File: src/rtl/dat_pkg.sv
// Shared definitions for the SD host DAT-line serializer and deserializer.
package dat_pkg;

  localparam logic DAT_IDLE_LEVEL = 1'b1;

  localparam int DAT_BITS         = 32;
  localparam int DAT_BITS_COUNTER = 8;

  typedef enum logic [1:0] {
    SER_IDLE,
    SER_SHIFT,
    SER_DONE
  } ser_state_t;

endpackage

File: src/rtl/dat_serializer.sv
// Parallel-to-serial shifter for the SD host DAT transmit path.
// Sends a captured word LSB first and ends each frame with a one-cycle complete pulse.
module dat_serializer
  import dat_pkg::*;
#(
  parameter int BITS         = DAT_BITS,
  parameter int BITS_COUNTER = DAT_BITS_COUNTER
) (
  input  logic                    clk,
  input  logic                    reset,
  input  logic                    enable,
  input  logic                    load,
  input  logic [BITS_COUNTER-1:0] framesize,
  input  logic [BITS-1:0]         in,
  output logic                    out,
  output logic                    busy,
  output logic                    complete
);

  ser_state_t state, stateNext;

  logic [BITS-1:0]         shreg;
  logic [BITS_COUNTER-1:0] count;
  logic [BITS_COUNTER-1:0] length;
  logic                    sizeOk;
  logic                    accept;
  logic                    lastBit;

  // A load is honoured only outside SHIFT and only for 1..BITS bits.
  always_comb begin
    sizeOk    = (framesize != '0) && (framesize <= BITS_COUNTER'(BITS));
    accept    = load && sizeOk && (state != SER_SHIFT);
    lastBit   = (state == SER_SHIFT) && enable && (count == length);
    stateNext = state;
    case (state)
      SER_IDLE:  if (accept) stateNext = SER_SHIFT;
      SER_SHIFT: if (lastBit) stateNext = SER_DONE;
      SER_DONE:  stateNext = accept ? SER_SHIFT : SER_IDLE;
      default:   stateNext = SER_IDLE;
    endcase
  end

  always_ff @(posedge clk or posedge reset) begin
    if (reset) begin
      state <= SER_IDLE;
    end else begin
      state <= stateNext;
    end
  end

  // The first bit is driven on the accepting edge itself, so count starts at 1
  // and the frame ends on the enabled edge where count has reached length.
  always_ff @(posedge clk or posedge reset) begin
    if (reset) begin
      out      <= DAT_IDLE_LEVEL;
      busy     <= 1'b0;
      complete <= 1'b0;
      shreg    <= '0;
      count    <= '0;
      length   <= '0;
    end else begin
      complete <= lastBit;
      if (accept) begin
        out    <= in[0];
        shreg  <= in >> 1;
        length <= framesize;
        count  <= BITS_COUNTER'(1);
        busy   <= 1'b1;
      end else if (lastBit) begin
        out  <= DAT_IDLE_LEVEL;
        busy <= 1'b0;
      end else if ((state == SER_SHIFT) && enable) begin
        out   <= shreg[0];
        shreg <= shreg >> 1;
        count <= count + BITS_COUNTER'(1);
      end else if (state != SER_SHIFT) begin
        out  <= DAT_IDLE_LEVEL;
        busy <= 1'b0;
      end
    end
  end

endmodule
File: config.mk
export PLATFORM = asap7
export DESIGN_NAME = dat_serializer
export DESIGN_NICKNAME = d
export VERILOG_FILES = /design/src/rtl/dat_pkg.sv /design/src/rtl/dat_serializer.sv
export SDC_FILE = /design/constraint.sdc
export NUM_CORES = 1
export LEC_CHECK = 0
export ABC_AREA = 1
export BUFFER_PORTS_ARGS = -buffer_cell BUFx2_ASAP7_75t_R
export CAP_MARGIN = 20
export CORE_UTILIZATION = 50
export CORNER = TC
export CTS_CLUSTER_SIZE = 16
export DETAILED_ROUTE_END_ITERATION = 12
export GPL_TIMING_DRIVEN = 0
export HOLD_SLACK_MARGIN = 15.0
export PLACE_DENSITY = 0.71
export SKIP_LAST_GASP = 1
export SLEW_MARGIN = 0
export SYNTH_ARGS = -nofsm -noshare
export SYNTH_HDL_FRONTEND = slang
export SYNTH_SLANG_ARGS = --single-unit
File: constraint.sdc
# times in ps, capacitances in fF
create_clock -name clk -period 695 [get_ports clk]
set_clock_uncertainty 20 [all_clocks]
set_input_delay 34.75 -clock clk [delete_from_list [all_inputs] [get_ports clk]]
set_output_delay 34.75 -clock clk [all_outputs]
set_load 2 [all_outputs]
==> results of run 1 <==
-- layout make-up --
cell class	count	area (um^2)
Fill cell	616	38.86
Multi-Input combinational cell	294	33.99
Sequential cell	52	19.71
Timing Repair Buffer	140	10.64
Inverter	55	2.420
Tap cell	78	2.274
Tie cell	52	2.274
Buffer	28	2.202
Clock buffer	5	0.5103
Clock inverter	3	0.2770
-- critical path, stage by stage, from the launching register on --
cell and delay, ps:
DFFASRHQNx1 81, OAI21x1 33, AOI21x1 26, NAND2x1 20, BUFx3 34, BUFx2 52
OAI21x1 17, BUFx2 23, OAI21x1 11, BUFx2 19
-- registers in the layout, indices dropped and copies added, names as in the netlist --
register / cells
state: 2
busy: 1
complete: 1
count: 8
length: 8
shreg: 31
out: 1
-- layer usage --
layer  vias to the layer above  global-route usage  wire (um)
M1                        1680                   -          -
M2                        2279              0.1854        421
M3                         160              0.1813        553
M4                          35             0.01773         64
M5                           0             0.02032         30
M6                           0                   0          0
M7                           -                   0          0
-- logic make-up (layout without fill, tap and decap cells) --
logic type,count (synthesis),count (layout),synth area share
AOI/OAI and AO/OA,53,53,0.1024
DFF,52,52,0.3378
xor gates and xnor gates,21,21,0.05772
buffers and inverters,83,231,0.07896
other,1,52,0.0007496
and+or+nand+nor,220,220,0.4223
-- cell usage after synthesis, types with 2 or more instances --
cell         count
NAND2x1        116
NAND3x1         72
INVx1           55
DFFASRHQNx1     52
OAI21x1         41
NOR2x1          25
BUFx2           18
XOR2x2          14
BUFx3            9
AO21x1           7
XNOR2x2          7
AOI21x1          5
AND3x1           2
NOR3x1           2
OR3x1            2
-- what timing repair did --
action | 4_1_cts | 5_1_grt
hold endpoints to repair | 94 | 0
setup buffers | 0 | 0
hold buffers | 92 | 0
-- through the flow --
step,hold slack [ps],utilization,cells,setup WS (ps)
after floorplan,21.96,-,481,383.7
after global placement,36.70,0.5851,605,354.5
after detailed placement,18.64,0.5904,607,355.5
after CTS,15.25,0.6566,707,339.3
after global routing,18.11,0.6566,707,322.0
final,17.97,0.6566,707,336.1
-- power groups by stage --
| stage | logic [W] | registers, W | clock network [W] |
|---|---|---|---|
| CTS | 0.0000773 | 0.0000733 | 0.0000480 |
| detailed placement | 0.0000693 | 0.0000753 | 0 |
| floorplan | 0.0000587 | 0.0000745 | 0 |
| global route | 0.0000812 | 0.0000738 | 0.0000501 |
| finish | 0.0000775 | 0.0000733 | 0.0000469 |
| global placement | 0.0000670 | 0.0000754 | 0 |
-- how the worst max path moves through the flow --
stage | from | endpoint | depth (start not counted)
floorplan | count[0] | shreg[17] | 9
global route | state[0] | out | 9
detailed placement | count[0] | shreg[14] | 9
finish | state[0] | out | 9
CTS | state[0] | out | 9
global placement | count[0] | shreg[14] | 9
==> impl_results.md, run 1 <==
- Unrepaired setup endpoints after global routing: no
- Resized cells post-CTS: 0
- Sink Count: 52
- Clk slew on worst S/H paths: roughly 32 ps
- DRT antenna net count: 0
- Via density: 5.876
- R2R Path Start: state[0]
- Row count: 39
- DIE WIDTH: 12.80 um
- P_leak: 55.28 nW
- Finished Cell Area: 74.30 um^2
- Largest net degree at the start of global routing: 30
- DRT Pass-1 Iters: 3
- Final setup vio count: 0
- Arr. time, crit path: 385 ps
- P_int: 0.0001202 W
- Synth warn: 1
- Reg-to-reg endpoint: out
- Final wirelength: 1.070 mm
- P_sw: 0.00007740 W
- Fin crit period: 358.9 ps
- Async SR Flop Fraction: 1.000
- Hold Path Origin: enable
- Combinational Power Share: 0.392
- Initial Util: 0.5157
- Flop pwr share: 0.371
- CP startpoint kind: flop
- I/O Buffers: 46
- Status: complete, no violations
- Worst Path Required: 721 ps
- H-tree depth: 2
- Diode count: 0
- Maxcap violations: 0
- Measured slew at the worst slew-check pin: 83.13 ps
- Most frequent cells in the layout: BUFx2 (156), NAND2x1 (116), NAND3x1 (72)
- Top cells by area, synth: DFFASRHQNx1 (34%), NAND3x1 (20%), NAND2x1 (17%), OAI21x1 (8.2%), INVx1 (4.1%)
- Commonest non-fill, non-tap cell in the layout: BUFx2
- Rel. slew slack: 0.7402
- R2R setup slack: 336 ps
- Post-synthesis sequential area ratio: 0.3378
- CTS buffer count: 5
- Crit. End Element: flop
- Drt wl/cell: 1.513 um
- Switch share: 0.3915
- Clock Latency Late Sink: 61 ps
- Maximum vdd drop: 1.163 mV
- First-pass GRT wire length: 1.822 mm
- Gr usage total: 0.08357
- Final #Nets: between 600 and 700
- Register bit total from synthesis: 52
- Clock Power Share: 0.237
- Cells after Synth: 430
- Setup TNS: 0 ps
- HPWL after DPL: 732 um
- Critical path peak fanout: 10
- I/O pins: 47
- Synth top area share: 0.3378
- Hold crit path type: primary input to flop
- Fin. Hold Viols: 0
- Crit share post-route: 0.5163
- Post-Place Cell Area: 66.81 um^2
- Worst hold stages: 5
- Die ar.: around 160 um^2
- Overall power: 0.0001977 W
- Share of cells above drive strength 1: 0.3164
- CTS tree: built
- Total gr overflow: 0
- Area grow syn2layout: 27.34%
- Core area: 113.2 um^2
- Root buffer selected by CTS: BUFx4
- Reg2Reg Depth: 9
- Leading area contributor after synthesis: DFFASRHQNx1
- Residual DRC: 0
- GPL Wtd Cong: around 0.52
- Syn Area/Cell: 0.1357 um^2
- Worst Hold End: state[1]
- Post-Synthesis Cell Area: 58.35 um^2
- Clock Path Buffers: 2
- Achievable clock frequency: 2787 MHz
- Ys flop type: DFFASRHQNx1
- Starting DRT DRC Count: 41
- Setup CP Type: flop to flop
- Final Max Tran Viols: 0
- Post-synth cell types: 18
- Vias in the first global route: 4179
- Die height: ~13 um
- Pwr per Cell Area: 2661 nW/um^2
- DR vias: ~4200
Power figures use the tool's default switching activity.
==> inputs of run 2 (changes only) <==
--- a/config.mk
+++ b/config.mk
@@ -14,7 +14,7 @@
 export DETAILED_ROUTE_END_ITERATION = 12
 export GPL_TIMING_DRIVEN = 0
 export HOLD_SLACK_MARGIN = 15.0
-export PLACE_DENSITY = 0.71
+export PLACE_DENSITY = 0.74
 export SKIP_LAST_GASP = 1
 export SLEW_MARGIN = 0
 export SYNTH_ARGS = -nofsm -noshare
==> constraint.sdc (replaced) <==
# times in ps, capacitances in fF
create_clock -name clk -period 320 [get_ports clk]
set_clock_uncertainty 20 [all_clocks]
set_input_delay 16 -clock clk [delete_from_list [all_inputs] [get_ports clk]]
set_output_delay 16 -clock clk [all_outputs]
set_load 2 [all_outputs]
==> run 2 against run 1 <==
  * Sequential power is 120% higher
  * Sequential share of layout area decreased by 1.6 points
  * Critical path depth stayed put
  * Final area increased by 6.4%
  * Die area is the same
  * Count of clock-buffer cells in the layout is 2 higher
  * Largest cell class unchanged
  * Largest power group unchanged
  * Highest routed layer unchanged
==> impl_results.md, run 2 (synthesis gave the netlist of run 1 again) <==
- Status: complete, no violations (unchanged)
- Drt wl/cell: 1.477 um (was 1.513 um)
- Final Max Tran Viols: 0 (unchanged)
- Setup CP Type: flop to flop (unchanged)
- P_leak: 63.41 nW (was 55.28 nW)
- Post-Place Cell Area: 66.81 um^2 (unchanged)
- M2 wire length: 430 um (was 421 um)
- Crit share post-route: 0.9711 (was 0.5163)
- DRT antenna net count: 0 (unchanged)
- Total gr overflow: 0 (unchanged)
- Starting DRT DRC Count: 61 (was 41)
- Max reg flops: 31 (unchanged)
- DR vias: 4450 (was 4154)
- CTS buffer count: 5 (unchanged)
- Vias in the first global route: 4378 (was 4179)
- Crit. End Element: flop (unchanged)
- I/O Buffers: 46 (unchanged)
- Maxcap violations: 0 (unchanged)
- First-pass GRT wire length: 1.915 mm (was 1.822 mm)
- Arr. time, crit path: 334 ps (was 385 ps)
- Routed wl M3: 587 um (was 553 um)
- Worst Path Required: 343 ps (was 721 ps)
- Worst slack, placed: -22.29 ps (was 355.5 ps)
- Measured slew at the worst slew-check pin: 72.38 ps (was 83.13 ps)
- Achievable clock frequency: 3218 MHz (was 2787 MHz)
- Most frequent cells in the layout: BUFx2 (194), NAND2x1 (116), NAND3x1 (72) (was BUFx2 (156), NAND2x1 (116), NAND3x1 (72))
- Sink Count: 52 (unchanged)
- Hold crit path type: primary input to flop (unchanged)
- Final setup vio count: 0 (unchanged)
- Filler cells: 576 (was 616)
- Initial Util: 0.5157 (unchanged)
- Via density: 5.863 (was 5.876)
- Hold slack: 20.64 ps (was 17.97 ps)
- M4 wire length: 73 um (was 64 um)
- Root buffer selected by CTS: BUFx4 (unchanged)
- I/O pins: 47 (unchanged)
- HPWL after DPL: 746.8 um (was 732 um)
- Largest registers: shreg: 31 flops, count: 8 flops, length: 8 flops (unchanged)
- Area grow syn2layout: 35.51% (was 27.34%)
- Fin. Hold Viols: 0 (unchanged)
- CTS tree: built (unchanged)
- Final wirelength: 1.121 mm (was 1.070 mm)
- DRT Pass-1 Iters: 3 (unchanged)
- Die height: 12.80 um (unchanged)
- Largest net degree at the start of global routing: 31 (was 30)
- Row count: 39 (unchanged)
- Residual DRC: 0 (unchanged)
- Clk slew on worst S/H paths: 30 ps (was 32 ps)
- Rel. slew slack: 0.7738 (was 0.7402)
- H-tree depth: 2 (unchanged)
- GPL Wtd Cong: 0.5148 (was 0.5191)
- CP startpoint kind: flop (unchanged)
- Die ar.: 163.9 um^2 (unchanged)
- Diode count: 0 (unchanged)
- Fin crit period: 310.8 ps (was 358.9 ps)
- Finished Cell Area: 79.07 um^2 (was 74.30 um^2)
- DIE WIDTH: 12.80 um (unchanged)
- Commonest non-fill, non-tap cell in the layout: BUFx2 (unchanged)
- Gr usage total: 0.08734 (was 0.08357)
- Setup WS post-layout: 9.242 ps (was 336.1 ps)
- Clock Latency Late Sink: 60 ps (was 61 ps)
- Final #Nets: 724 (was 672)
- Top reg by flops: shreg (unchanged)
- Pwr per Cell Area: 5704 nW/um^2 (was 2661 nW/um^2)
- Core area: 113.2 um^2 (unchanged)
- Critical path peak fanout: 6 (was 10)
- Share of cells above drive strength 1: 0.3715 (was 0.3164)
- Clock Path Buffers: 2 (unchanged)
- Maximum vdd drop: 2.842 mV (was 1.163 mV)
[run 2: routing by layer]
metal	vias to the layer above	share of wire	GRT usage
M4	34	0.065	0.02137
M2	2456	0.38	0.1950
M5	0	0.026	0.01931
M3	176	0.52	0.1874
M7	-	0	0
M6	0	0	0
M1	1784	-	-
[run 2: final timing paths]
check                              from        end  cells after the start  slack [ps]
setup / recovery               count[3]  shreg[23]                      9           9
hold / removal             framesize[3]  length[3]                      6          21
setup reg to reg               count[3]  shreg[23]                      9           9
hold reg to reg               shreg[30]  shreg[30]                      1          37
max in group asynchronous         reset        out                     10         154
min in group asynchronous         reset  shreg[14]                      8          30
[run 2: power breakdown]
group          internal (W)  switching, W
logic             0.0000922     0.0000917
clock network     0.0000460     0.0000634
registers          0.000146     0.0000116
[run 2: metrics by stage]
step	setup TNS [ps]	utilization	power [W]	cells
5_1_grt	-0.7080	0.6988	0.0004673	759
3_5_place_dp	-539.0	0.5904	0.0003139	607
2_1_floorplan	0	-	0.0002893	481
6_report	0	0.6988	0.0004510	759
4_1_cts	-39.94	0.6875	0.0004419	748
3_3_place_gp	-500.9	0.5851	0.0003094	605
[run 2: repair_timing]
item / in CTS / in global routing
setup endpoints to repair: 32 / 44
pin swaps: 1 / 2
setup buffers: 6 / 2
resized for setup: 10 / 14
hold endpoints to repair: 94 / 8
cloned: 2 / 0
hold buffers: 125 / 9
[run 2: layout make-up]
type	count	area, um^2	area share
well taps	78	2.274	0.02877
flip-flops and latches	52	19.71	0.2493
multi-input cells	294	34.04	0.4306
plain buffers	28	2.829	0.03577
tie cells	52	2.274	0.02877
clock buffers	7	0.7873	0.009958
clock inverters	1	0.07290	0.0009220
inverters	55	2.435	0.03079
repair buffers	192	14.64	0.1851
[run 2: critical path, cell delays in order (launching register included)]
cell	delay [ps]
DFFASRHQNx1	82
XOR2x2	45
NOR2x1	11
NAND2x1	21
NOR2x2	19
OAI21x1	17
BUFx6f	24
BUFx3	27
NAND2x1	13
NAND2x1	12
==> inputs of run 3 (changes only) <==
--- a/config.mk
+++ b/config.mk
@@ -15,8 +15,10 @@
 export GPL_TIMING_DRIVEN = 0
 export HOLD_SLACK_MARGIN = 15.0
 export PLACE_DENSITY = 0.74
+export REMOVE_ABC_BUFFERS = 1
 export SKIP_LAST_GASP = 1
 export SLEW_MARGIN = 0
 export SYNTH_ARGS = -nofsm -noshare
 export SYNTH_HDL_FRONTEND = slang
 export SYNTH_SLANG_ARGS = --single-unit
+export TNS_END_PERCENT = 5
==> run 3 against run 2 <==
  * Combinational power increased by 7%
  * Clock power rose by 5%
  * Cell count increased by 1.3%
  * Highest routed layer unchanged
  * Register-to-register slack got worse by 2 ps
  * Critical path depth down 2
  * Worst setup slack worse by 1.6 ps
  * Final area increased by 3.5%
  * Hold slack lost 1.8 ps
  * Non-clock buffer count increased by 10
  * Core utilization up 2.5 points
  * Sequential power is essentially flat
  * Die area did not move
==> impl_results.md, run 3 (synthesis gave the netlist of run 1 again) <==
- Clock Power Share: 0.244 (was 0.243)
- Largest registers: shreg: 31 flops, count: 8 flops, length: 8 flops (unchanged)
- Combinational Power Share: 0.421 (was 0.408)
- GPL Wtd Cong: 0.5194 (was 0.5148)
- Worst Path Required: 341 ps (was 343 ps)
- DRT Pass-1 Iters: 6 (was 3)
- Top reg by flops: shreg (unchanged)
- CP max stage delay: 71 ps (was 82 ps)
- DR vias: 4546 (was 4450)
- M4 wire length: 104 um (was 73 um)
- Maxcap violations: 0 (unchanged)
- Most frequent cell on the critical path: INVx1 (was NAND2x1)
- Diode count: 0 (unchanged)
- H-tree depth: 2 (unchanged)
- Crit share post-route: 0.9761 (was 0.9711)
- Most frequent cells in the layout: BUFx2 (178), NAND2x1 (115), NAND3x1 (72) (was BUFx2 (194), NAND2x1 (116), NAND3x1 (72))
- Max reg flops: 31 (unchanged)
- Row count: 39 (unchanged)
- Root buffer selected by CTS: BUFx4 (unchanged)
- Achievable clock frequency: 3202 MHz (was 3218 MHz)
- Hold crit path type: primary input to flop (unchanged)
- Residual DRC: 0 (unchanged)
- Final setup vio count: 0 (unchanged)
- DIE WIDTH: 12.80 um (unchanged)
- First-pass GRT wire length: 2.011 mm (was 1.915 mm)
- Crit. End Element: flop (unchanged)
- Setup CP Type: flop to flop (unchanged)
- Vias in the first global route: 4535 (was 4378)
- DRT antenna net count: 0 (unchanged)
- Clock Path Buffers: 2 (unchanged)
- Unrepaired setup endpoints after global routing: yes
- Flop pwr share: 0.334 (was 0.350)
- Switch share: 0.3623 (was 0.3695)
- Measured slew at the worst slew-check pin: 113.1 ps (was 72.38 ps)
- Gr usage total: 0.09148 (was 0.08734)
- Fin crit period: 312.3 ps (was 310.8 ps)
- Area grow syn2layout: 40.28% (was 35.51%)
- Final Max Tran Viols: 0 (unchanged)
- Largest net degree at the start of global routing: 24 (was 31)
- Sink Count: 52 (unchanged)
- CTS buffer count: 5 (unchanged)
- Share of cells above drive strength 1: 0.3835 (was 0.3715)
- P_sw: 0.0001697 W (was 0.0001667 W)
- CP startpoint kind: flop (unchanged)
- Cell Chain, Critical Path: BUFx3 > INVx1 > AND3x1 > INVx1 > AOI21x1 > NAND3x1 > NAND2x1 (was XOR2x2 > NOR2x1 > NAND2x1 > NOR2x2 > OAI21x1 > BUFx6f > BUFx3 > NAND2x1 > NAND2x1)
- Slowest-stage cell, CP: DFFASRHQNx1 (unchanged)
- Via density: 5.912 (was 5.863)
- M2 wire length: 414 um (was 430 um)
- Clock Latency Late Sink: 59 ps (was 60 ps)
- Starting DRT DRC Count: 68 (was 61)
- Arr. time, crit path: 333 ps (was 334 ps)
- Die ar.: 163.9 um^2 (unchanged)
- Setup TNS: 0 ps (unchanged)
- Routed wl M3: 652 um (was 587 um)
- Final Util: 0.7234 (was 0.6988)
- CTS tree: built (unchanged)
- HPWL after DPL: 769.8 um (was 746.8 um)
- Fin. Hold Viols: 0 (unchanged)
- Final wirelength: 1.202 mm (was 1.121 mm)
- Pwr per Cell Area: 5723 nW/um^2 (was 5704 nW/um^2)
- P_leak: 70.56 nW (was 63.41 nW)
- Maximum vdd drop: 2.390 mV (was 2.842 mV)
- Status: complete, no violations (unchanged)
- I/O pins: 47 (unchanged)
- Die height: 12.80 um (unchanged)
- I/O Buffers: 46 (unchanged)
- Commonest non-fill, non-tap cell in the layout: BUFx2 (unchanged)
- Total gr overflow: 0 (unchanged)
- Final #Nets: 734 (was 724)
- Rel. slew slack: 0.6465 (was 0.7738)
- Core area: 113.2 um^2 (unchanged)
- Drt wl/cell: 1.563 um (was 1.477 um)
- Initial Util: 0.5157 (unchanged)
- Clk slew on worst S/H paths: 30 ps (about the same)
- P_int: 0.0002986 W (was 0.0002843 W)
- Critical path peak fanout: 8 (was 6)
- Hold slack: 18.87 ps (was 20.64 ps)
==> run 3: cell count changes in the layout (fill, tap and decap cells not counted), sizes merged <==
| cell | previous run | this run |
|---|---|---|
| BUF | 227 | 237 |
==> run 3: critical path: cells and delay by family, from the launching register on <==
family	cells	cell delay [ps]
DFF	1	71
and+or+nand+nor	3	75
buffers and inverters	3	65
AOI/OAI and AO/OA	1	60
==> run 3: layer usage <==
layer,track usage,part of all wire
M6,0,0
M5,0.02032,0.026
M3,0.2049,0.54
M7,0,0
M4,0.01385,0.087
M2,0.2017,0.34
==> run 3: metrics by stage <==
step	area [um^2]	setup WS, ps	std cells	power (W)
floorplan	58.38	-547.3	453	0.0002839
global placement	64.01	-723.4	577	0.0003044
detailed placement	68.69	-161.8	603	0.0003164
CTS	79.69	-1.022	746	0.0004545
global route	81.85	-1.286	769	0.0004838
finish	81.85	7.652	769	0.0004684
==> run 3: path summary, 6_finish.rpt <==
kind,startpoint,to,slack [ps],cells past startpoint
min in group asynchronous,reset,length[6],26,7
max in group asynchronous,reset,count[3],161,9
worst max-delay path,state[0],count[2],8,7
worst min-delay path,in[0],out,19,7
worst max register to register,state[0],count[2],8,7
worst min register to register,shreg[30],shreg[30],35,1
==> run 3: area by class of cell <==
type,instances,area (um^2)
inverters,55,2.464
fillers,531,31.30
clock buffers,7,0.8602
well taps,78,2.274
multi-input cells,294,34.10
flip-flops and latches,52,19.71
tie cells,52,2.274
repair buffers,230,20.09
clock inverters,1,0.07290
==> run 3: what timing repair did <==
item,4_1_cts,5_1_grt
pin swaps,3,1
gates resized for setup,4,6
setup endpoints to repair,50,37
hold buffers,125,7
endpoints found under the hold margin,94,7
setup buffers,11,16
==> run 3: power groups by stage <==
stage / registers [W] / logic (W) / clock network [W]
after floorplan: 0.000167 / 0.000117 / 0
after global placement: 0.000169 / 0.000135 / 0
after detailed placement: 0.000169 / 0.000147 / 0
after CTS: 0.000158 / 0.000182 / 0.000115
after global routing: 0.000158 / 0.000206 / 0.000120
final: 0.000157 / 0.000197 / 0.000114
